**config.mk**
```make
export PLATFORM = ihp-sg13g2
export DESIGN_NAME = card_dealer_flat
export DESIGN_NICKNAME = d
export VERILOG_FILES = /design/src/rtl/card_dealer_pkg.sv /design/src/rtl/card_dealer_if.sv /design/src/rtl/card_dealer_lfsr.sv /design/src/rtl/card_dealer.sv /design/src/flat_wrapper.sv
export SDC_FILE = /design/constraint.sdc
export NUM_CORES = 1
export LEC_CHECK = 0
export ABC_AREA = 1
export BUFFER_PORTS_ARGS = -buffer_cell sg13g2_buf_4
export CAP_MARGIN = 20
export CORE_UTILIZATION = 45
export DETAILED_ROUTE_END_ITERATION = 12
export PLACE_DENSITY = 0.7
export SYNTH_ARGS = -nofsm -noshare
export SYNTH_HDL_FRONTEND = slang
export SYNTH_SLANG_ARGS = --single-unit
export TNS_END_PERCENT = 50
```
**constraint.sdc**
```tcl
create_clock -name clk_i -period 5.7 [get_ports clk_i]
set_input_delay 1.14 -clock clk_i [delete_from_list [all_inputs] [get_ports clk_i]]
set_output_delay 1.14 -clock clk_i [all_outputs]
set_load 0.01 [all_outputs]
```
**src/rtl/card_dealer_pkg.sv**
```systemverilog
// Shared constants and types for the card dealer: card encoding, shoe geometry,
// LFSR taps and dealer FSM states.
package card_pkg;

  localparam int CARD_W              = 8;
  localparam int NUM_RANKS           = 13;
  localparam int RANK_ACE            = 1;
  localparam int RANK_JACK           = 11;
  localparam int RANK_QUEEN          = 12;
  localparam int RANK_KING           = 13;
  localparam int CARDS_PER_RANK_DECK = 4;
  localparam int CARDS_PER_DECK      = NUM_RANKS * CARDS_PER_RANK_DECK;

  // Fibonacci taps 16,14,13,11 expressed as bit positions 15,13,12,10.
  localparam int                LFSR_W    = 16;
  localparam logic [LFSR_W-1:0] LFSR_TAPS = 16'hB400;

  typedef enum logic [1:0] {
    ST_IDLE  = 2'd0,
    ST_DRAW  = 2'd1,
    ST_ISSUE = 2'd2
  } dealer_state_t;

  function automatic int cards_left_w(input int num_decks);
    return $clog2(CARDS_PER_DECK * num_decks + 1);
  endfunction

endpackage

```
**src/rtl/card_dealer_if.sv**
```systemverilog
// Command/status bundle between game control (master) and the dealer (slave).
interface card_dealer_if
  import card_pkg::*;
#(
  parameter int NUM_DECKS = 1
);

  localparam int CL_W = cards_left_w(NUM_DECKS);

  logic              deal_req_i;
  logic              shuffle_i;
  logic              new_hand_i;
  logic [CARD_W-1:0] data_o;
  logic              save_o;
  logic              busy_o;
  logic              deck_empty_o;
  logic [CL_W-1:0]   cards_left_o;
  logic [3:0]        hand_count_o;
  logic              hand_full_o;

  modport master (
    output deal_req_i, shuffle_i, new_hand_i,
    input  data_o, save_o, busy_o, deck_empty_o, cards_left_o, hand_count_o, hand_full_o
  );

  modport slave (
    input  deal_req_i, shuffle_i, new_hand_i,
    output data_o, save_o, busy_o, deck_empty_o, cards_left_o, hand_count_o, hand_full_o
  );

endinterface

```
**src/rtl/card_dealer_lfsr.sv**
```systemverilog
// Free-running 16-bit Fibonacci LFSR; exposes only the low bits used as the
// random rank candidate.
module card_lfsr
  import card_pkg::*;
#(
  parameter logic [LFSR_W-1:0] SEED  = 16'hACE1,
  parameter int                OUT_W = 4
) (
  input  logic             clk_i,
  input  logic             rst_i,
  input  logic             en_i,
  output logic [OUT_W-1:0] rnd_o
);

  logic [LFSR_W-1:0] lfsr_q, lfsr_d;
  logic              fb;

  assign fb     = ^(lfsr_q & LFSR_TAPS);
  assign lfsr_d = en_i ? {lfsr_q[LFSR_W-2:0], fb} : lfsr_q;
  assign rnd_o  = lfsr_q[OUT_W-1:0];

  always_ff @(posedge clk_i or posedge rst_i) begin
    if (rst_i) lfsr_q <= SEED;
    else       lfsr_q <= lfsr_d;
  end

endmodule

```
**src/rtl/card_dealer.sv**
```systemverilog
// Draws cards without repetition from a finite shoe and strobes each one out
// on save_o; tracks per-rank stock, shoe level and current hand size.
//
//   state | meaning
//   IDLE  | waiting for an admissible deal request
//   DRAW  | testing random candidates, fallback to lowest stocked rank
//   ISSUE | save_o strobe for the accepted card
module card_dealer
  import card_pkg::*;
#(
  parameter int                NUM_DECKS = 1,
  parameter int                MAX_HAND  = 11,
  parameter logic [LFSR_W-1:0] LFSR_SEED = 16'hACE1,
  parameter int                MAX_RETRY = 16
) (
  input logic          clk_i,
  input logic          rst_i,
  card_dealer_if.slave dl
);

  localparam int CL_W = cards_left_w(NUM_DECKS);
  localparam int RC_W = $clog2(CARDS_PER_RANK_DECK * NUM_DECKS + 1);
  localparam int RT_W = $clog2(MAX_RETRY + 1);

  localparam logic [CL_W-1:0] CARDS_FULL = CL_W'(CARDS_PER_DECK * NUM_DECKS);
  localparam logic [RC_W-1:0] RANK_FULL  = RC_W'(CARDS_PER_RANK_DECK * NUM_DECKS);
  localparam logic [RT_W-1:0] RETRY_MAX  = RT_W'(MAX_RETRY);
  localparam logic [3:0]      HAND_MAX   = 4'(MAX_HAND);

  localparam logic [1:0] S_IDLE  = ST_IDLE;
  localparam logic [1:0] S_DRAW  = ST_DRAW;
  localparam logic [1:0] S_ISSUE = ST_ISSUE;

  logic [1:0]        state_q, state_d;
  logic [RT_W-1:0]   retry_q, retry_d;
  logic [CARD_W-1:0] data_q, data_d;
  logic [CL_W-1:0]   cards_left_q, cards_left_d;
  logic [3:0]        hand_q, hand_d;
  logic [RC_W-1:0]   rank_cnt_q [NUM_RANKS];
  logic [RC_W-1:0]   rank_cnt_d [NUM_RANKS];

  logic [3:0] rnd;
  logic [3:0] fb_idx;
  logic [3:0] pick_idx;
  logic       cand_ok;
  logic       fallback;
  logic       deck_empty;
  logic       hand_full;

  card_lfsr #(
    .SEED  (LFSR_SEED),
    .OUT_W (4)
  ) u_lfsr (
    .clk_i (clk_i),
    .rst_i (rst_i),
    .en_i  (1'b1),
    .rnd_o (rnd)
  );

  assign deck_empty = (cards_left_q == '0);
  assign hand_full  = (hand_q == HAND_MAX);
  assign fallback   = (retry_q == RETRY_MAX);
  assign pick_idx   = fallback ? fb_idx : rnd;

  // Random candidate rank is rnd+1; only indices 0..12 with stock qualify.
  always_comb begin
    cand_ok = 1'b0;
    fb_idx  = '0;
    for (int i = 0; i < NUM_RANKS; i++) begin
      if (rnd == 4'(i) && rank_cnt_q[i] != '0) cand_ok = 1'b1;
    end
    for (int i = NUM_RANKS - 1; i >= 0; i--) begin
      if (rank_cnt_q[i] != '0) fb_idx = 4'(i);
    end
  end

  always_comb begin
    state_d      = state_q;
    retry_d      = retry_q;
    data_d       = data_q;
    cards_left_d = cards_left_q;
    hand_d       = hand_q;
    rank_cnt_d   = rank_cnt_q;

    case (state_q)
      S_IDLE: begin
        if (dl.deal_req_i && !deck_empty && !hand_full) begin
          state_d = S_DRAW;
          retry_d = '0;
        end
      end
      S_DRAW: begin
        if (fallback || cand_ok) begin
          data_d       = CARD_W'(pick_idx) + CARD_W'(RANK_ACE);
          cards_left_d = cards_left_q - CL_W'(1);
          for (int i = 0; i < NUM_RANKS; i++) begin
            if (pick_idx == 4'(i)) rank_cnt_d[i] = rank_cnt_q[i] - RC_W'(1);
          end
          state_d = S_ISSUE;
        end else begin
          retry_d = retry_q + RT_W'(1);
        end
      end
      S_ISSUE: begin
        hand_d  = hand_q + 4'd1;
        state_d = S_IDLE;
      end
      default: state_d = S_IDLE;
    endcase

    // A card issued alongside new_hand opens the new hand.
    if (dl.new_hand_i) hand_d = (state_q == S_ISSUE) ? 4'd1 : 4'd0;

    if (dl.shuffle_i) begin
      state_d      = S_IDLE;
      retry_d      = '0;
      data_d       = data_q;
      cards_left_d = CARDS_FULL;
      hand_d       = '0;
      for (int i = 0; i < NUM_RANKS; i++) rank_cnt_d[i] = RANK_FULL;
    end
  end

  always_ff @(posedge clk_i or posedge rst_i) begin
    if (rst_i) begin
      state_q      <= S_IDLE;
      retry_q      <= '0;
      data_q       <= '0;
      cards_left_q <= CARDS_FULL;
      hand_q       <= '0;
      for (int i = 0; i < NUM_RANKS; i++) rank_cnt_q[i] <= RANK_FULL;
    end else begin
      state_q      <= state_d;
      retry_q      <= retry_d;
      data_q       <= data_d;
      cards_left_q <= cards_left_d;
      hand_q       <= hand_d;
      rank_cnt_q   <= rank_cnt_d;
    end
  end

  assign dl.data_o       = data_q;
  assign dl.save_o       = (state_q == S_ISSUE);
  assign dl.busy_o       = (state_q != S_IDLE);
  assign dl.deck_empty_o = deck_empty;
  assign dl.cards_left_o = cards_left_q;
  assign dl.hand_count_o = hand_q;
  assign dl.hand_full_o  = hand_full;

endmodule

```
**src/flat_wrapper.sv**
```systemverilog
// flat-port wrapper written by rule: the top's interface ports become plain ports
module card_dealer_flat import card_pkg::*;
#(
  parameter int                NUM_DECKS = 1,
  parameter int                MAX_HAND  = 11,
  parameter logic [LFSR_W-1:0] LFSR_SEED = 16'hACE1,
  parameter int                MAX_RETRY = 16
)
  (clk_i, rst_i, dl_deal_req_i, dl_shuffle_i, dl_new_hand_i, dl_data_o, dl_save_o, dl_busy_o, dl_deck_empty_o, dl_cards_left_o, dl_hand_count_o, dl_hand_full_o);
  card_dealer_if #(.NUM_DECKS(NUM_DECKS)) dl_i ();
  input logic clk_i;
  input logic rst_i;
  input wire logic [$bits(dl_i.deal_req_i)-1:0] dl_deal_req_i;
  input wire logic [$bits(dl_i.shuffle_i)-1:0] dl_shuffle_i;
  input wire logic [$bits(dl_i.new_hand_i)-1:0] dl_new_hand_i;
  output wire logic [$bits(dl_i.data_o)-1:0] dl_data_o;
  output wire logic [$bits(dl_i.save_o)-1:0] dl_save_o;
  output wire logic [$bits(dl_i.busy_o)-1:0] dl_busy_o;
  output wire logic [$bits(dl_i.deck_empty_o)-1:0] dl_deck_empty_o;
  output wire logic [$bits(dl_i.cards_left_o)-1:0] dl_cards_left_o;
  output wire logic [$bits(dl_i.hand_count_o)-1:0] dl_hand_count_o;
  output wire logic [$bits(dl_i.hand_full_o)-1:0] dl_hand_full_o;
  assign dl_i.deal_req_i = dl_deal_req_i;
  assign dl_i.shuffle_i = dl_shuffle_i;
  assign dl_i.new_hand_i = dl_new_hand_i;
  assign dl_data_o = dl_i.data_o;
  assign dl_save_o = dl_i.save_o;
  assign dl_busy_o = dl_i.busy_o;
  assign dl_deck_empty_o = dl_i.deck_empty_o;
  assign dl_cards_left_o = dl_i.cards_left_o;
  assign dl_hand_count_o = dl_i.hand_count_o;
  assign dl_hand_full_o = dl_i.hand_full_o;
  card_dealer #(.NUM_DECKS(NUM_DECKS), .MAX_HAND(MAX_HAND), .LFSR_SEED(LFSR_SEED), .MAX_RETRY(MAX_RETRY)) u_core (.clk_i(clk_i), .rst_i(rst_i), .dl(dl_i));
endmodule
```
**ihp-sg13g2_excerpts/config.mk**
```make
# Excerpt of ihp-sg13g2/config.mk
# The design's config.mk overrides what is set with ?=.
export DONT_USE_CELLS += \
sg13g2_lgcp_1 \
sg13g2_sighold \
sg13g2_slgcp_1 \
sg13g2_dfrbp_2
export CORE_MARGIN ?= 17.5
export PLACE_DENSITY ?= 0.65
export MIN_ROUTING_LAYER    ?= Metal2
export MAX_ROUTING_LAYER    ?= Metal5
```
**ihp-sg13g2_excerpts/tech.lef**
```lef
# Excerpt of ihp-sg13g2/lef/sg13g2_tech.lef
LAYER Metal2
  TYPE ROUTING ;
  DIRECTION VERTICAL ;
  PITCH 0.48 ;
  WIDTH 0.20 ;
END Metal2
LAYER Metal3
  TYPE ROUTING ;
  DIRECTION HORIZONTAL ;
  PITCH 0.42 ;
  WIDTH 0.20 ;
END Metal3
LAYER Metal4
  TYPE ROUTING ;
  DIRECTION VERTICAL ;
  PITCH 0.48 ;
  WIDTH 0.20 ;
END Metal4
LAYER Metal5
  TYPE ROUTING ;
  DIRECTION HORIZONTAL ;
  PITCH 0.42 ;
  WIDTH 0.20 ;
END Metal5
# Excerpt of ihp-sg13g2/lef/sg13g2_stdcell.lef
SITE CoreSite
  CLASS CORE ;
  SIZE 0.48 BY 3.78 ;
END CoreSite
```
**ihp-sg13g2_excerpts/setRC.tcl**
```tcl
# Excerpt of ihp-sg13g2/setRC.tcl
# Resistance in kohm and capacitance in pF, per um of wire. Final timing uses extracted values instead.
set_layer_rc -layer Metal2 -resistance 2.53519E-03 -capacitance 1.69121E-04
set_layer_rc -layer Metal3 -resistance 1.54329E-03 -capacitance 1.82832E-04
set_layer_rc -layer Metal4 -resistance 6.31424E-04 -capacitance 1.66454E-04
set_layer_rc -layer Metal5 -resistance 6.84051E-04 -capacitance 8.57431E-05
set_wire_rc -signal -resistance 2.07259E-03 -capacitance 1.73072E-04
set_wire_rc -clock -resistance 2.48603E-03 -capacitance 1.44812E-04
```
**ihp-sg13g2_excerpts/cells.lib**
```liberty
/* Parts of the Liberty data used for synthesis and timing (excerpt, values as in the source). It
   holds, for a selection of cell families, the type with the most total area after synthesis of run
   1. It also covers part of the worst setup path after layout of run 1. Delay tables are given for
   some arcs of that path, cut to the rows and columns near its slews and loads. Further tables are
   examples, with their first few index points only. Everything else is left out. */
/* ihp-sg13g2/lib/sg13g2_stdcell_typ_1p20V_25C.lib */
library (sg13g2_stdcell_typ_1p20V_25C) {
  delay_model : table_lookup;
  capacitive_load_unit (1,pf);
  leakage_power_unit : "1pW";
  time_unit : "1ns";
  voltage_unit : "1V";
  nom_temperature : 25;
  nom_voltage : 1.2;
  operating_conditions (sg13g2_stdcell_typ_1p20V_25C) {
    process : 1;
    temperature : 25;
    voltage : 1.2;
  }
  lu_table_template (TIMING_DELAY_7x7ds1) {
    variable_1 : input_net_transition;
    variable_2 : total_output_net_capacitance;
  }
  power_lut_template (passive_POWER_7x1ds1) {
    variable_1 : input_transition_time;
  }
  cell (sg13g2_buf_4) {
    area : 14.5152;
    pin (X) {
      direction : "output";
      function : "A";
      timing () {
        related_pin : "A";
        timing_sense : positive_unate;
        timing_type : combinational;
        cell_rise (TIMING_DELAY_7x7ds1) {
          index_1 ("0.0186, 0.0966, 0.174");
          index_2 ("0.001, 0.0936, 0.156");
          values ( \
            "0.0708627, 0.146472, 0.190494", \
            "0.112562, 0.189354, 0.233147", \
            "0.142069, 0.221334, 0.264958" \
          );
        }
      }
    }
    pin (A) {
      direction : "input";
      capacitance : 0.00370215;
    }
  }
  cell (sg13g2_dfrbpq_1) {
    area : 48.9888;
    cell_leakage_power : 510.516;
    pin (Q) {
      direction : "output";
      function : "IQ";
      timing () {
        related_pin : "CLK";
        timing_sense : non_unate;
        timing_type : rising_edge;
        cell_rise (TIMING_DELAY_7x7ds1) {
          index_1 ("0.0186, 0.0966");
          index_2 ("0.001, 0.0234");
          values ( \
            "0.156312, 0.221556", \
            "0.193883, 0.259702" \
          );
        }
      }
    }
    pin (CLK) {
      direction : "input";
      capacitance : 0.00276968;
      internal_power () {
        rise_power (passive_POWER_7x1ds1) {
          index_1 ("0.0186, 0.0966, 0.174");
          values ( \
            "0.0110468, 0.0106605, 0.0106869" \
          );
        }
      }
    }
    pin (D) {
      direction : "input";
      capacitance : 0.00141962;
    }
    pin (RESET_B) {
      direction : "input";
      capacitance : 0.00508666;
    }
    ff (IQ,IQN) {
      clear : "RESET_B'";
      clocked_on : "CLK";
      next_state : "D";
    }
  }
  cell (sg13g2_inv_1) {
    area : 5.4432;
    cell_leakage_power : 63.0032;
    pin (Y) {
      direction : "output";
      function : "!(A)";
      timing () {
        related_pin : "A";
        timing_sense : negative_unate;
        timing_type : combinational;
        cell_fall (TIMING_DELAY_7x7ds1) {
          index_1 ("0.0186, 0.0966");
          index_2 ("0.001, 0.0234, 0.039");
          values ( \
            "0.0198838, 0.0721482, 0.106608", \
            "0.0396842, 0.11785, 0.155482" \
          );
        }
      }
    }
    pin (A) {
      direction : "input";
      capacitance : 0.00286745;
    }
  }
  cell (sg13g2_nand2_1) {
    area : 7.2576;
    cell_leakage_power : 81.2456;
    pin (Y) {
      direction : "output";
      function : "!(A*B)";
    }
    pin (A) {
      direction : "input";
      capacitance : 0.00288593;
    }
    pin (B) {
      direction : "input";
      capacitance : 0.00297812;
    }
  }
  cell (sg13g2_nand3_1) {
    area : 9.072;
    pin (Y) {
      direction : "output";
      function : "!(A*B*C)";
      timing () {
        related_pin : "A";
        timing_sense : negative_unate;
        timing_type : combinational;
        cell_fall (TIMING_DELAY_7x7ds1) {
          index_1 ("0.0186, 0.0966");
          index_2 ("0.001, 0.0234");
          values ( \
            "0.0439296, 0.180243", \
            "0.0694206, 0.217081" \
          );
        }
      }
    }
    pin (A) {
      direction : "input";
      capacitance : 0.00287977;
    }
    pin (B) {
      direction : "input";
      capacitance : 0.00300949;
    }
    pin (C) {
      direction : "input";
      capacitance : 0.00297917;
    }
  }
  cell (sg13g2_nor3_1) {
    area : 9.072;
    pin (Y) {
      direction : "output";
      function : "!(A+B+C)";
      timing () {
        related_pin : "C";
        timing_sense : negative_unate;
        timing_type : combinational;
        cell_rise (TIMING_DELAY_7x7ds1) {
          index_1 ("0.0186, 0.0966, 0.174");
          index_2 ("0.001, 0.0234");
          values ( \
            "0.05497, 0.255903", \
            "0.079928, 0.28532", \
            "0.0963977, 0.315647" \
          );
        }
      }
    }
    pin (A) {
      direction : "input";
      capacitance : 0.00301098;
    }
    pin (B) {
      direction : "input";
      capacitance : 0.00302226;
    }
    pin (C) {
      direction : "input";
      capacitance : 0.00289876;
    }
  }
}
```
# Word level (Yosys, flattened, before mapping)
# Index checks and enable logic that the tools add are counted.
dict set report classes {
  eq_ne 31
  n_reduce_logical 71
  bitwise 1
  mux 58
  add_sub_neg 17
}
# op count
set op_table {}
lappend op_table {{39-bit two-way mux} 3}
lappend op_table {{4-bit two-way mux} 17}
lappend op_table {{3-bit AND reduction} 15}
lappend op_table {{3-bit nonzero test} 15}
lappend op_table {{4-bit equality test (second input constant)} 11}
lappend op_table {{3-bit two-way mux} 13}
lappend op_table {{3-bit by 1-bit subtractor with 3-bit output (second input constant)} 13}
lappend op_table {{4-bit by 3-bit equality test with 1-bit output (second input constant)} 8}
lappend op_table {{2-bit nonzero test} 16}
lappend op_table {{6-bit two-way mux} 3}
lappend op_table {{4-bit by 2-bit equality test with 1-bit output (second input constant)} 4}
lappend op_table {{16-bit XOR reduction} 1}
lappend op_table {{1-bit logical AND} 15}
lappend op_table {{5-bit two-way mux} 3}
lappend op_table {{1-bit two-way mux} 14}
lappend op_table {{5-bit one-hot mux with 2 select lines} 1}
lappend op_table {{4-bit by 1-bit equality test with 1-bit output (second input constant)} 2}
lappend op_table {{4-bit logical NOT} 2}
lappend op_table {{6-bit logical NOT} 1}
lappend op_table {{2-bit two-way mux} 3}
lappend op_table {{3-bit by 2-bit inequality test with 1-bit output (second input constant)} 2}
lappend op_table {{6-bit by 1-bit subtractor with 6-bit output (second input constant)} 1}
lappend op_table {{4-bit by 1-bit adder with 5-bit output (second input constant)} 1}
lappend op_table {{5-bit by 1-bit adder with 5-bit output (second input constant)} 1}
lappend op_table {{other kinds (11)} 13}
dict set report totals {
  ff_bits 80
  elab_cells 197
  output_inout_bits 22
  inputBits 5
}

# Depth between registers and ports, before layout
# Gate-level depths: netlist of run 1.
dict set report depth {
  depth_word 20
  ltp_mapped 19
  mapped_depth_nobuf 18
}

# Cells and area by module
# A second synthesis of run 1 with hierarchy kept.
dict set report unflattened {
  hier_cells 559
  area_unflattened_um2 7997.8
}
# mod cells_per_inst seq_area_each_um2 area_each_um2 n_inst
set by_module_without_submodules {}
lappend by_module_without_submodules {card_dealer 502 2988.3 6696.9 1}
lappend by_module_without_submodules {card_lfsr 57 783.8 1300.9 1}

# Least setup slack after synthesis of run 1
# OpenSTA, ideal clock, no wires.
dict set report synth_timing {
  path_type {in2reg}
  startpoint {in dl_shuffle_i}
  endpoint {reg u_core.retry_q[4]}
  setup_ps 121
  stages 9
  required_time_ps 5579
  setup_slack_ps 3687
  arrival_ps 1892
  n_path_buf 1
  path_cell_list {buf_8 > inv_4 > nand2_1 > inv_1 > nand2_1 > nand2_2 > nor4_1 > xnor2_1 > nor2_1}
}
dict set report synth_via {
  elab_chain_cells 2
  word_cells_on_any_way 5
  classes_between {2 x eq/ne; 1 x mux; 2 x reduce/logical}
}
# item line
set synth_lines {}
lappend synth_lines {{from (decl)} flat_wrapper.sv:14} ;# input wire logic [$bits(dl_i.shuffle_i)-1:0] dl_shuffle_i;
lappend synth_lines {{3-bit inequality test (no source line) (tied with other cells)} n/a}
lappend synth_lines {{3-bit AND reduction (no source line)} n/a}
lappend synth_lines {{to (signal assigned)} card_dealer.sv:134} ;# retry_q <= retry_d;
lappend synth_lines {{to (decl)} card_dealer.sv:35} ;# logic [RT_W-1:0] retry_q, retry_d;
# Several ways; a longest one is shown, not always the timed one.
# A chain may end at the register's enable or synchronous reset.

# Final worst setup path of run 1
dict set report layout_timing {
  startpoint {reg u_core.cards_left_q[2] (netlist: u_core.dl.cards_left_o[2])}
  endpoint {out dl_deck_empty_o}
}
dict set report layout_via {
  elab_chain_cells 1
}
# item line
set layout_lines {}
lappend layout_lines {{from (decl)} card_dealer.sv:37} ;# logic [CL_W-1:0] cards_left_q, cards_left_d;
lappend layout_lines {{from (signal assigned)} card_dealer.sv:136} ;# cards_left_q <= cards_left_d;
lappend layout_lines {{6-bit logical NOT} card_dealer.sv:60} ;# assign deck_empty = (cards_left_q == '0);
lappend layout_lines {{to (decl)} flat_wrapper.sv:19} ;# output wire logic [$bits(dl_i.deck_empty_o)-1:0] dl_deck_empty_o;
# No other way between the ends.

# Cells and area after synthesis of run 1, for the excerpt's cell types
# lib_cell count total_area_um2
set synth_cells_by_type {}
lappend synth_cells_by_type {dfrbpq_1 77 3772.1}
lappend synth_cells_by_type {nand2_1 106 769.3}
lappend synth_cells_by_type {nand3_1 69 626.0}
lappend synth_cells_by_type {inv_1 60 326.6}
lappend synth_cells_by_type {nor3_1 18 163.3}
lappend synth_cells_by_type {buf_4 2 29.0}
lappend synth_cells_by_type {{other types (24)} 189 1959.5}
lappend synth_cells_by_type {total 521 7645.8}

# Cell delays on the worst setup path of the routed design of run 1
# Loads are pin plus wire capacitance. Wire resistance can move a delay away from a plain table lookup.
dict set report layout_launch {
  path_type {reg2out}
  launch_clk_at_ns 0.3310
}
# lib_cell pins edges input_wire_delay_ns input_slew_ns load_pF arc_delay_ns out_arrival_ns
set layout_arcs {}
lappend layout_arcs {dfrbpq_1 {CLK to Q} {rise to rise} 0.0000 0.0319 0.0043 0.1723 0.5034}
lappend layout_arcs {inv_1 {A to Y} {rise to fall} 0.0000 0.0290 0.0178 0.0642 0.5676}
lappend layout_arcs {nor3_1 {C to Y} {fall to rise} 0.0001 0.0612 0.0035 0.0910 0.6586}
lappend layout_arcs {nand3_1 {A to Y} {rise to fall} 0.0000 0.0891 0.0101 0.1263 0.7849}
lappend layout_arcs {nor2_1 {B to Y} {fall to rise} 0.0001 0.1109 0.0131 0.1409 0.9259}
lappend layout_arcs {buf_4 {A to X} {rise to rise} 0.0002 0.1332 0.0118 0.1356 1.0617}
dict set report layout_capture {
  arrival_ns 1.0618
  required_time_ns 4.5600
  setup_slack_ns 3.4982
}

==> flow_summary.ini, run 1 <==
[setup_path]
cp.arrival_ns = 1.06
worstPathBufferInverterCount = 2
start_kind = register
worstPathMaxFanout = 4
slowest_delay_ns = 0.17
critical_path.cell_chain = inv_1 > nor3_1 > nand3_1 > nor2_1 > buf_4
critPathTopFamily = simple AND/OR/NAND/NOR gates
end_kind = output pin
slowest_stage = dfrbpq_1
required_ns = 4.56
timing_worst_setup_path_type = reg -> out

[floorplan]
n_tap_cell = 0
start_util = 0.4573
io_pins = 27
die_area_sq_mm = 0.02734
dieWidth_um = 165.4
die_h_um = 165.4
core-area_sq_mm = 0.01672
rows = 34

[routing]
drt-total-wl_mm = 12.65
vias = 3527
wire_per_inst_um = 21.80
via_per_inst = 6.081
drtIter0Drc = 164
first_pass_iters = 4
drc = 0
ant_nets = 0

[global_routing]
track_usage = 0.06743
grt_pass1_vias = 3495
grt_pass1_wl_mm = 21.00
grt_max_degree = 17
gr-total-overflow = 0
antenna_found_initial = 0

[status]
violations = max-fanout violations
status = finished, violations left

[timing]
slew_violations = 0
worst_slew_pin_slew_ns = 0.4585
clock_skew_ns = 0.005191
fin_crit_ns = 2.202
max_freq_mhz = 454.2
drv_fanout = 1
tns_ns = 0
setup_violations = 0
slew_headroom = 0.8171
hold_violations = 0
fin_crit_sh = 0.3863
rsz0062_at_grt = false

[worst_hold_path]
hp-class = reg -> reg

[clock_network]
cts_setup_buffers = 0
ctsLongestPathBuffers = 2
cts-hold-fix-buffers = 0
cts.clk_slew.worst_paths_ns = 0.03
cts_tree = done
cts_buffers = 17
h-tree-depth = 4
cts-root-buf = buf_4
cts_resized = 0
cts.sinks = 77
clk_latency_ns = 0.34

[cells_and_area]
n_fill_cell = 975
multi_input_area_sq_mm = 0.003172
n_antenna_cell = 0
final_layout_size_suffix_gt1_frac = 0.1121
register_area_sq_mm = 0.003772
synthToLayoutAreaGrowth_pct = 9.112
nets = 584

[logic_synthesis]
ys_types = 30
ys_ff_latch = 77
synth-main-ff-cell = dfrbpq_1
synthCells = 521
ys_warn_count = 1
seq_area_frac_synth = 0.4934
syn_avg_cell_area_sq_um = 14.68
synth_area_sq_mm = 0.007646

[power_and_ir_drop]
leakagePower_nw = 561.6
switching_power_w = 0.0002354
combPwrFrac = 0.101
seqPwrFrac = 0.623
intPower_w = 0.001044
p_clk_frac = 0.276
fin_total_pwr_w = 0.001280
ir_drop_mv = 3.391
switching_share = 0.1840
power_density_mw_per_mm2 = 153.4

[place]
io_buffers = 23
hpwl_mm = 9.813
gp_congestion = 0.4742

[run]
cap_violations = 0
final timing paths:
check                                     startpoint                      end  slack [ns]  cells after the start
setup / recovery           u_core.dl.cards_left_o[2]          dl_deck_empty_o        3.50                      5
hold / removal               u_core.u_lfsr.lfsr_q[8]  u_core.u_lfsr.lfsr_q[9]        0.20                      0
setup reg to reg                   u_core.retry_q[0]    u_core.rank_cnt_q[26]        3.57                     12
hold reg to reg              u_core.u_lfsr.lfsr_q[8]  u_core.u_lfsr.lfsr_q[9]        0.20                      0
max in group asynchronous                      rst_i    u_core.rank_cnt_q[33]        3.67                      6
min in group asynchronous                      rst_i     u_core.rank_cnt_q[6]        1.07                      2
cells in the final DEF (no fill, tap or decap):
cell / count
nand2_1: 106
dfrbpq_1: 77
nand3_1: 69
inv_1: 63
nor2_1: 45
buf_1: 32
a21oi_1: 29
buf_4: 24
o21ai_1: 20
nor3_1: 18
buf_8: 16
nand4_1: 14
xnor2_1: 12
nor3_2: 7
nor2b_1: 7
inv_2: 6
nand2_2: 6
xor2_1: 5
and3_1: 3
inv_4: 3
nand2b_1: 3
tielo: 3
and2_1: 2
a22oi_1: 2
nor4_1: 2
nand3b_1: 2
nor2_2: 1
nor2b_2: 1
and2_2: 1
or3_1: 1
power by group through the flow:
stage	logic (W)	registers (W)	clock network (W)
6_report	0.000129	0.000797	0.000354
3_3_place_gp	0.000125	0.000803	0
3_5_place_dp	0.000129	0.000804	0
2_1_floorplan	0.0000828	0.000803	0
4_1_cts	0.000130	0.000797	0.000362
5_1_grt	0.000145	0.000801	0.000381
final cells by class:
class | instances | share of cell area
inverters | 69 | 0.04828
repair buffers | 55 | 0.06786
clock inverters | 3 | 0.001957
clock buffers | 17 | 0.04698
tie cells | 3 | 0.002610
flip-flops and latches | 77 | 0.4522
multi-input cells | 356 | 0.3802
sequential cells by signal (all words and copies together), names as in the netlist:
signal	count
u_core.rank_cnt_q	39
u_core.u_lfsr.lfsr_q	16
u_core.dl.cards_left_o	6
u_core.dl.data_o	5
u_core.retry_q	5
u_core.dl.hand_count_o	4
u_core.state_q	2
per-stage QoR:
step	cells	worst slack (ns)	utilization	instance area, sq um	hold slack [ns]
finish	580	3.498	0.4990	8343	0.1957
global route	580	3.314	0.4990	8343	0.2002
global placement	560	3.322	0.4746	7934	0.1876
floorplan	523	3.014	-	7660	0.1836
detailed placement	560	3.309	0.4746	7934	0.1891
CTS	580	3.457	0.4990	8343	0.1966
logic make-up (layout without fill, tap and decap cells):
group           Yosys count  in the layout  synth area share
buf+inv                  87            144           0.09089
simple gates            288            288            0.3216
xor+xnor                 17             17           0.03227
flops                    77             77            0.4934
other cells               1              3         0.0009492
compound gates           51             51           0.06098
layer usage:
| layer | GRT usage | wire (um) | vias up |
|---|---|---|---|
| Metal1 | - | - | 1873 |
| Metal2 | 0.1713 | 6765 | 1562 |
| Metal3 | 0.1054 | 5403 | 92 |
| Metal4 | 0 | 477 | 0 |
| Metal5 | 0 | 0 | - |
cells in the mapped netlist (3+ instances only):
library cell	n	share of area
a21oi_1	29	0.034
and3_1	3	0.0050
buf_1	7	0.0066
buf_8	9	0.028
dfrbpq_1	77	0.49
inv_1	60	0.043
inv_2	6	0.0057
inv_4	3	0.0043
nand2_1	106	0.10
nand2_2	6	0.0085
nand2b_1	3	0.0036
nand3_1	69	0.082
nand4_1	14	0.020
nor2_1	45	0.043
nor2b_1	7	0.0083
nor3_1	18	0.021
nor3_2	7	0.015
o21ai_1	20	0.024
xnor2_1	12	0.023
xor2_1	5	0.0095
Power figures use the tool's default switching activity.
==> run 2: changes to the inputs <==
- clock period: 5.7 -> 2.1 ns (I/O delays scaled with it)
==> flow_summary.ini, run 2 (synthesis results as in run 1) <==
[routing]
drc = 0
drtIter0Drc = 172
ant_nets = 0
dr_wl_metal3_mm = 5.368
wl_metal2_mm = 6.509
via_per_inst = 6.132
wl_metal4_um = 609
vias = 3569
wire_per_inst_um = 21.46
drt-total-wl_mm = 12.49
first_pass_iters = 4

[place]
gp_congestion = 0.4673
place_ws_ns = 0.2473
dp.cells = 561
io_buffers = 23
hpwl_mm = 9.655

[setup_path]
critPathTopFamily = simple AND/OR/NAND/NOR gates
worstPathMaxFanout = 8
slowest_stage = nand4_1
crit_end = u_core.rank_cnt_q[20]
timing_worst_setup_path_type = reg -> reg
reg2reg_slack_ns = 0.19
cp-startpoint = u_core.retry_q[0]
crit-reg2reg-launch = u_core.retry_q[0]
critical_path.cell_chain = nor2_2 > nand4_1 > nor3_2 > and2_1 > nand2_1 > o21ai_1 > inv_4 > nor3_2 > nand4_1 > nand2_1 > nand2_1 > nand2_1
start_kind = register
r2r_cells = 12
end_kind = register
slowest_delay_ns = 0.29
critical_path_cell_count = 12
worstPathBufferInverterCount = 1
crit_top_cell = nand2_1
cp.arrival_ns = 2.12
required_ns = 2.31
reg2reg_to = u_core.rank_cnt_q[20]

[timing]
rsz0062_at_grt = true
timing.hold.ws_ns = 0.1936
setup_violations = 0
slew_headroom = 0.8526
fin_crit_ns = 1.905
max_freq_mhz = 524.9
slew_violations = 0
hold_violations = 0
clock_skew_ns = 0.006472
drv_fanout = 1
setup_slack_ns = 0.1949
fin_crit_sh = 0.9072
worst_slew_pin_slew_ns = 0.3696
tns_ns = 0

[clock_network]
cts_buffers = 17
ctsLongestPathBuffers = 2
cts_tree = done
h-tree-depth = 4
cts-root-buf = buf_4
cts.clk_slew.worst_paths_ns = 0.04
cts.sinks = 77
clk_latency_ns = 0.33
cts-hold-fix-buffers = 0

[floorplan]
die_h_um = 165.4
io_pins = 27
dieWidth_um = 165.4
start_util = 0.4573
core-area_sq_mm = 0.01672
rows = 34
n_tap_cell = 0
die_area_sq_mm = 0.02734

[cells_and_area]
synthToLayoutAreaGrowth_pct = 9.350
largest_reg_flops = 39
nets = 586
largest-register = u_core.rank_cnt_q
n_antenna_cell = 0
final_cell_mix = nand2_1, dfrbpq_1, nand3_1
instances_no_fill = 582
final_layout_size_suffix_gt1_frac = 0.1151
mostFrequentLayoutCell = nand2_1

[global_routing]
use_metal2 = 0.1664
top_usage_layer = Metal2
grt_max_degree = 17
metal3_usage = 0.1041
gr-total-overflow = 0
grt_pass1_wl_mm = 20.95
grt_pass1_vias = 3615
metal4_usage = 0.001517
antenna_found_initial = 0
track_usage = 0.06632

[run]
cap_violations = 0

[power_and_ir_drop]
ir_drop_mv = 6.835
fin_total_pwr_w = 0.003463
power_density_mw_per_mm2 = 414.2
leakagePower_nw = 558.8

[status]
status = finished, violations left
violations = max-fanout violations

[worst_hold_path]
hp-class = reg -> reg
hold_depth = 0
[run 2: cell count changes in the layout (fill, tap and decap cells not counted), sizes merged]
cell	change
buf	+2
[run 2: power breakdown]
group / switching, W / internal, W
registers: 0.0000544 / 0.00211
clock network: 0.000378 / 0.000577
logic: 0.000197 / 0.000148
total: 0.000630 / 0.00283
[run 2: timing repair]
item,4_1_cts,5_1_grt
endpoints found under the setup margin,0,3
resized for setup,0,0
setup buffers,0,1
[run 2: worst register-to-register path, stage delays in order (launching register included)]
cell,delay [ns]
dfrbpq_1,0.20
nor2_2,0.07
nand4_1,0.25
nor3_2,0.13
and2_1,0.12
nand2_1,0.06
o21ai_1,0.16
inv_4,0.07
nor3_2,0.25
nand4_1,0.30
nand2_1,0.08
nand2_1,0.06
nand2_1,0.04
[run 2: cell type report]
type / instances / area [sq um]
Fill cell: 990 / 8357
Multi-Input combinational cell: 356 / 3172
Timing Repair Buffer: 57 / 584.2
Clock buffer: 17 / 391.9
Inverter: 69 / 402.8
Sequential cell: 77 / 3772
Clock inverter: 3 / 16.33
Tie cell: 3 / 21.77
[run 2: worst min path at each step]
stage,from,endpoint
detailed placement,u_core.u_lfsr.lfsr_q[5],u_core.u_lfsr.lfsr_q[6]
floorplan,u_core.u_lfsr.lfsr_q[5],u_core.u_lfsr.lfsr_q[6]
global placement,u_core.u_lfsr.lfsr_q[5],u_core.u_lfsr.lfsr_q[6]
finish,u_core.u_lfsr.lfsr_q[5],u_core.u_lfsr.lfsr_q[6]
global route,u_core.u_lfsr.lfsr_q[6],u_core.u_lfsr.lfsr_q[7]
CTS,u_core.u_lfsr.lfsr_q[5],u_core.u_lfsr.lfsr_q[6]
[run 2: metal layers]
layer / up-vias / part of all wire
Metal5: - / 0.00040
Metal3: 107 / 0.43
Metal2: 1581 / 0.52
Metal1: 1879 / -
Metal4: 2 / 0.049
[run 2: metrics by stage]
| step | area [sq um] | utilization |
|---|---|---|
| floorplan | 7660 | - |
| global placement | 7943 | 0.4751 |
| detailed placement | 7943 | 0.4751 |
| CTS | 8352 | 0.4996 |
| global route | 8361 | 0.5001 |
| finish | 8361 | 0.5001 |
==> run 3: changes to the inputs <==
==> constraint.sdc (replaced) <==
create_clock -name clk_i -period 2.1 [get_ports clk_i]
set_input_delay 0.315 -clock clk_i [delete_from_list [all_inputs] [get_ports clk_i]]
set_output_delay 0.315 -clock clk_i [all_outputs]
set_load 0.01 [all_outputs]
==> flow_summary.ini, run 3 (synthesis results as in run 1) <==
[timing]
rsz0062_at_grt = false
fin_crit_sh = 0.9049
timing.hold.ws_ns = 0.1936
worst_slew_pin_slew_ns = 0.3596
slew_violations = 0
fin_crit_ns = 1.900
tns_ns = 0
drv_fanout = 1
slew_headroom = 0.8566
hold_violations = 0
setup_slack_ns = 0.1996
setup_violations = 0
clock_skew_ns = 0.004393
max_freq_mhz = 526.2

[clock_network]
cts.clk_slew.worst_paths_ns = 0.03
cts-root-buf = buf_4
clk_latency_ns = 0.33
cts_buffers = 17
cts-hold-fix-buffers = 0
cts_tree = done
cts.sinks = 77
cts_resized = 0
cts_setup_buffers = 0
h-tree-depth = 4
ctsLongestPathBuffers = 2

[routing]
vias = 3507
top_layer = Metal4
drc = 0
first_pass_iters = 4
drt-total-wl_mm = 12.80
drtIter0Drc = 181
via_per_inst = 6.015
dr_wl_metal3_mm = 5.322
ant_nets = 0
wl_metal4_um = 431
wire_per_inst_um = 21.95
wl_metal2_mm = 7.044

[cells_and_area]
multi_input_area_sq_mm = 0.003172
synthToLayoutAreaGrowth_pct = 9.587
mostFrequentLayoutCell = nand2_1
nets = 587
largest_reg_flops = 39
n_fill_cell = 966
largest-register = u_core.rank_cnt_q
final_layout_size_suffix_gt1_frac = 0.1149
n_antenna_cell = 0
fin_util = 0.5012
register_area_sq_mm = 0.003772
final_cell_mix = nand2_1, dfrbpq_1, nand3_1

[setup_path]
cp.arrival_ns = 2.11
r2r_cells = 12
crit-reg2reg-launch = u_core.rank_cnt_q[21]
worstPathBufferInverterCount = 0
critPathTopFamily = simple AND/OR/NAND/NOR gates
crit_top_cell = nand2_1
slowest_delay_ns = 0.31
crit_end = u_core.rank_cnt_q[14]
critical_path_cell_count = 12
cp-startpoint = u_core.rank_cnt_q[21]
slowest_stage = nand4_1
critical_path.cell_chain = nor2_1 > and2_1 > nand2_1 > nor2_1 > o21ai_1 > nand2_1 > o21ai_1 > nor3_2 > nand4_1 > nand2_1 > nand2_1 > nand2_1
required_ns = 2.31
timing_worst_setup_path_type = reg -> reg
end_kind = register
start_kind = register
reg2reg_to = u_core.rank_cnt_q[14]
reg2reg_slack_ns = 0.20
worstPathMaxFanout = 7

[run]
cap_violations = 0

[global_routing]
antenna_found_initial = 0
gr-total-overflow = 0
grt_pass1_wl_mm = 21.12
track_usage = 0.06658
grt_pass1_vias = 3509
grt_max_degree = 17

[power_and_ir_drop]
power_density_mw_per_mm2 = 413.0
ir_drop_mv = 4.465
leakagePower_nw = 561.5

[status]
violations = max-fanout violations
status = finished, violations left

[floorplan]
n_tap_cell = 0
start_util = 0.4573
die_area_sq_mm = 0.02734
rows = 34
die_h_um = 165.4
core-area_sq_mm = 0.01672
dieWidth_um = 165.4
io_pins = 27

[worst_hold_path]
hp-class = reg -> reg

[place]
hpwl_mm = 10.05
io_buffers = 23
place_ws_ns = 0.1423
gp_congestion = 0.4831
-- run 3: cell count changes in the layout (fill, tap and decap cells not counted) --
cell,change
buf_1,+1
buf_2,-2
buf_4,+2
-- run 3: cell type report --
class / instances / share of cell area
flip-flops and latches: 77 / 0.4502
multi-input cells: 356 / 0.3785
repair buffers: 58 / 0.07189
inverters: 69 / 0.04807
clock buffers: 17 / 0.04677
tie cells: 3 / 0.002599
clock inverters: 3 / 0.001949
-- run 3: report_power, final --
part	switching (W)	internal [W]	total, W
Clock	0.000375	0.000577	0.000953
Combinational	0.000199	0.000149	0.000347
Sequential	0.0000542	0.00211	0.00216
Total	0.000628	0.00283	0.00346
-- run 3: metal layers --
| metal | vias to the layer above | track usage |
|---|---|---|
| Metal1 | 1878 | - |
| Metal2 | 1528 | 0.1701 |
| Metal3 | 101 | 0.1011 |
| Metal4 | 0 | 0.002866 |
| Metal5 | - | 0 |
-- run 3: worst register-to-register path: cells and delay by family (launching register included) --
family / cells / stage delay [ns]
and+or+nand+nor: 10 / 1.35
DFF: 1 / 0.20
AOI/OAI and AO/OA: 2 / 0.25
-- run 3: how the worst min path moves through the flow --
stage | startpoint | end | slack [ns] | depth (start not counted)
floorplan | u_core.u_lfsr.lfsr_q[5] | u_core.u_lfsr.lfsr_q[6] | 0.18 | 0
global placement | u_core.u_lfsr.lfsr_q[8] | u_core.u_lfsr.lfsr_q[9] | 0.19 | 0
detailed placement | u_core.u_lfsr.lfsr_q[6] | u_core.u_lfsr.lfsr_q[7] | 0.19 | 0
CTS | dl_new_hand_i | u_core.dl.hand_count_o[0] | 0.19 | 3
global route | dl_new_hand_i | u_core.dl.hand_count_o[0] | 0.18 | 3
finish | u_core.u_lfsr.lfsr_q[8] | u_core.u_lfsr.lfsr_q[9] | 0.19 | 0
-- run 3: stage by stage --
step,instances,total power (W),cell area [sq um]
2_1_floorplan,523,0.002404,7660
3_3_place_gp,559,0.002515,7934
3_5_place_dp,559,0.002530,7934
4_1_cts,579,0.003490,8343
5_1_grt,583,0.003594,8379
6_report,583,0.003461,8379
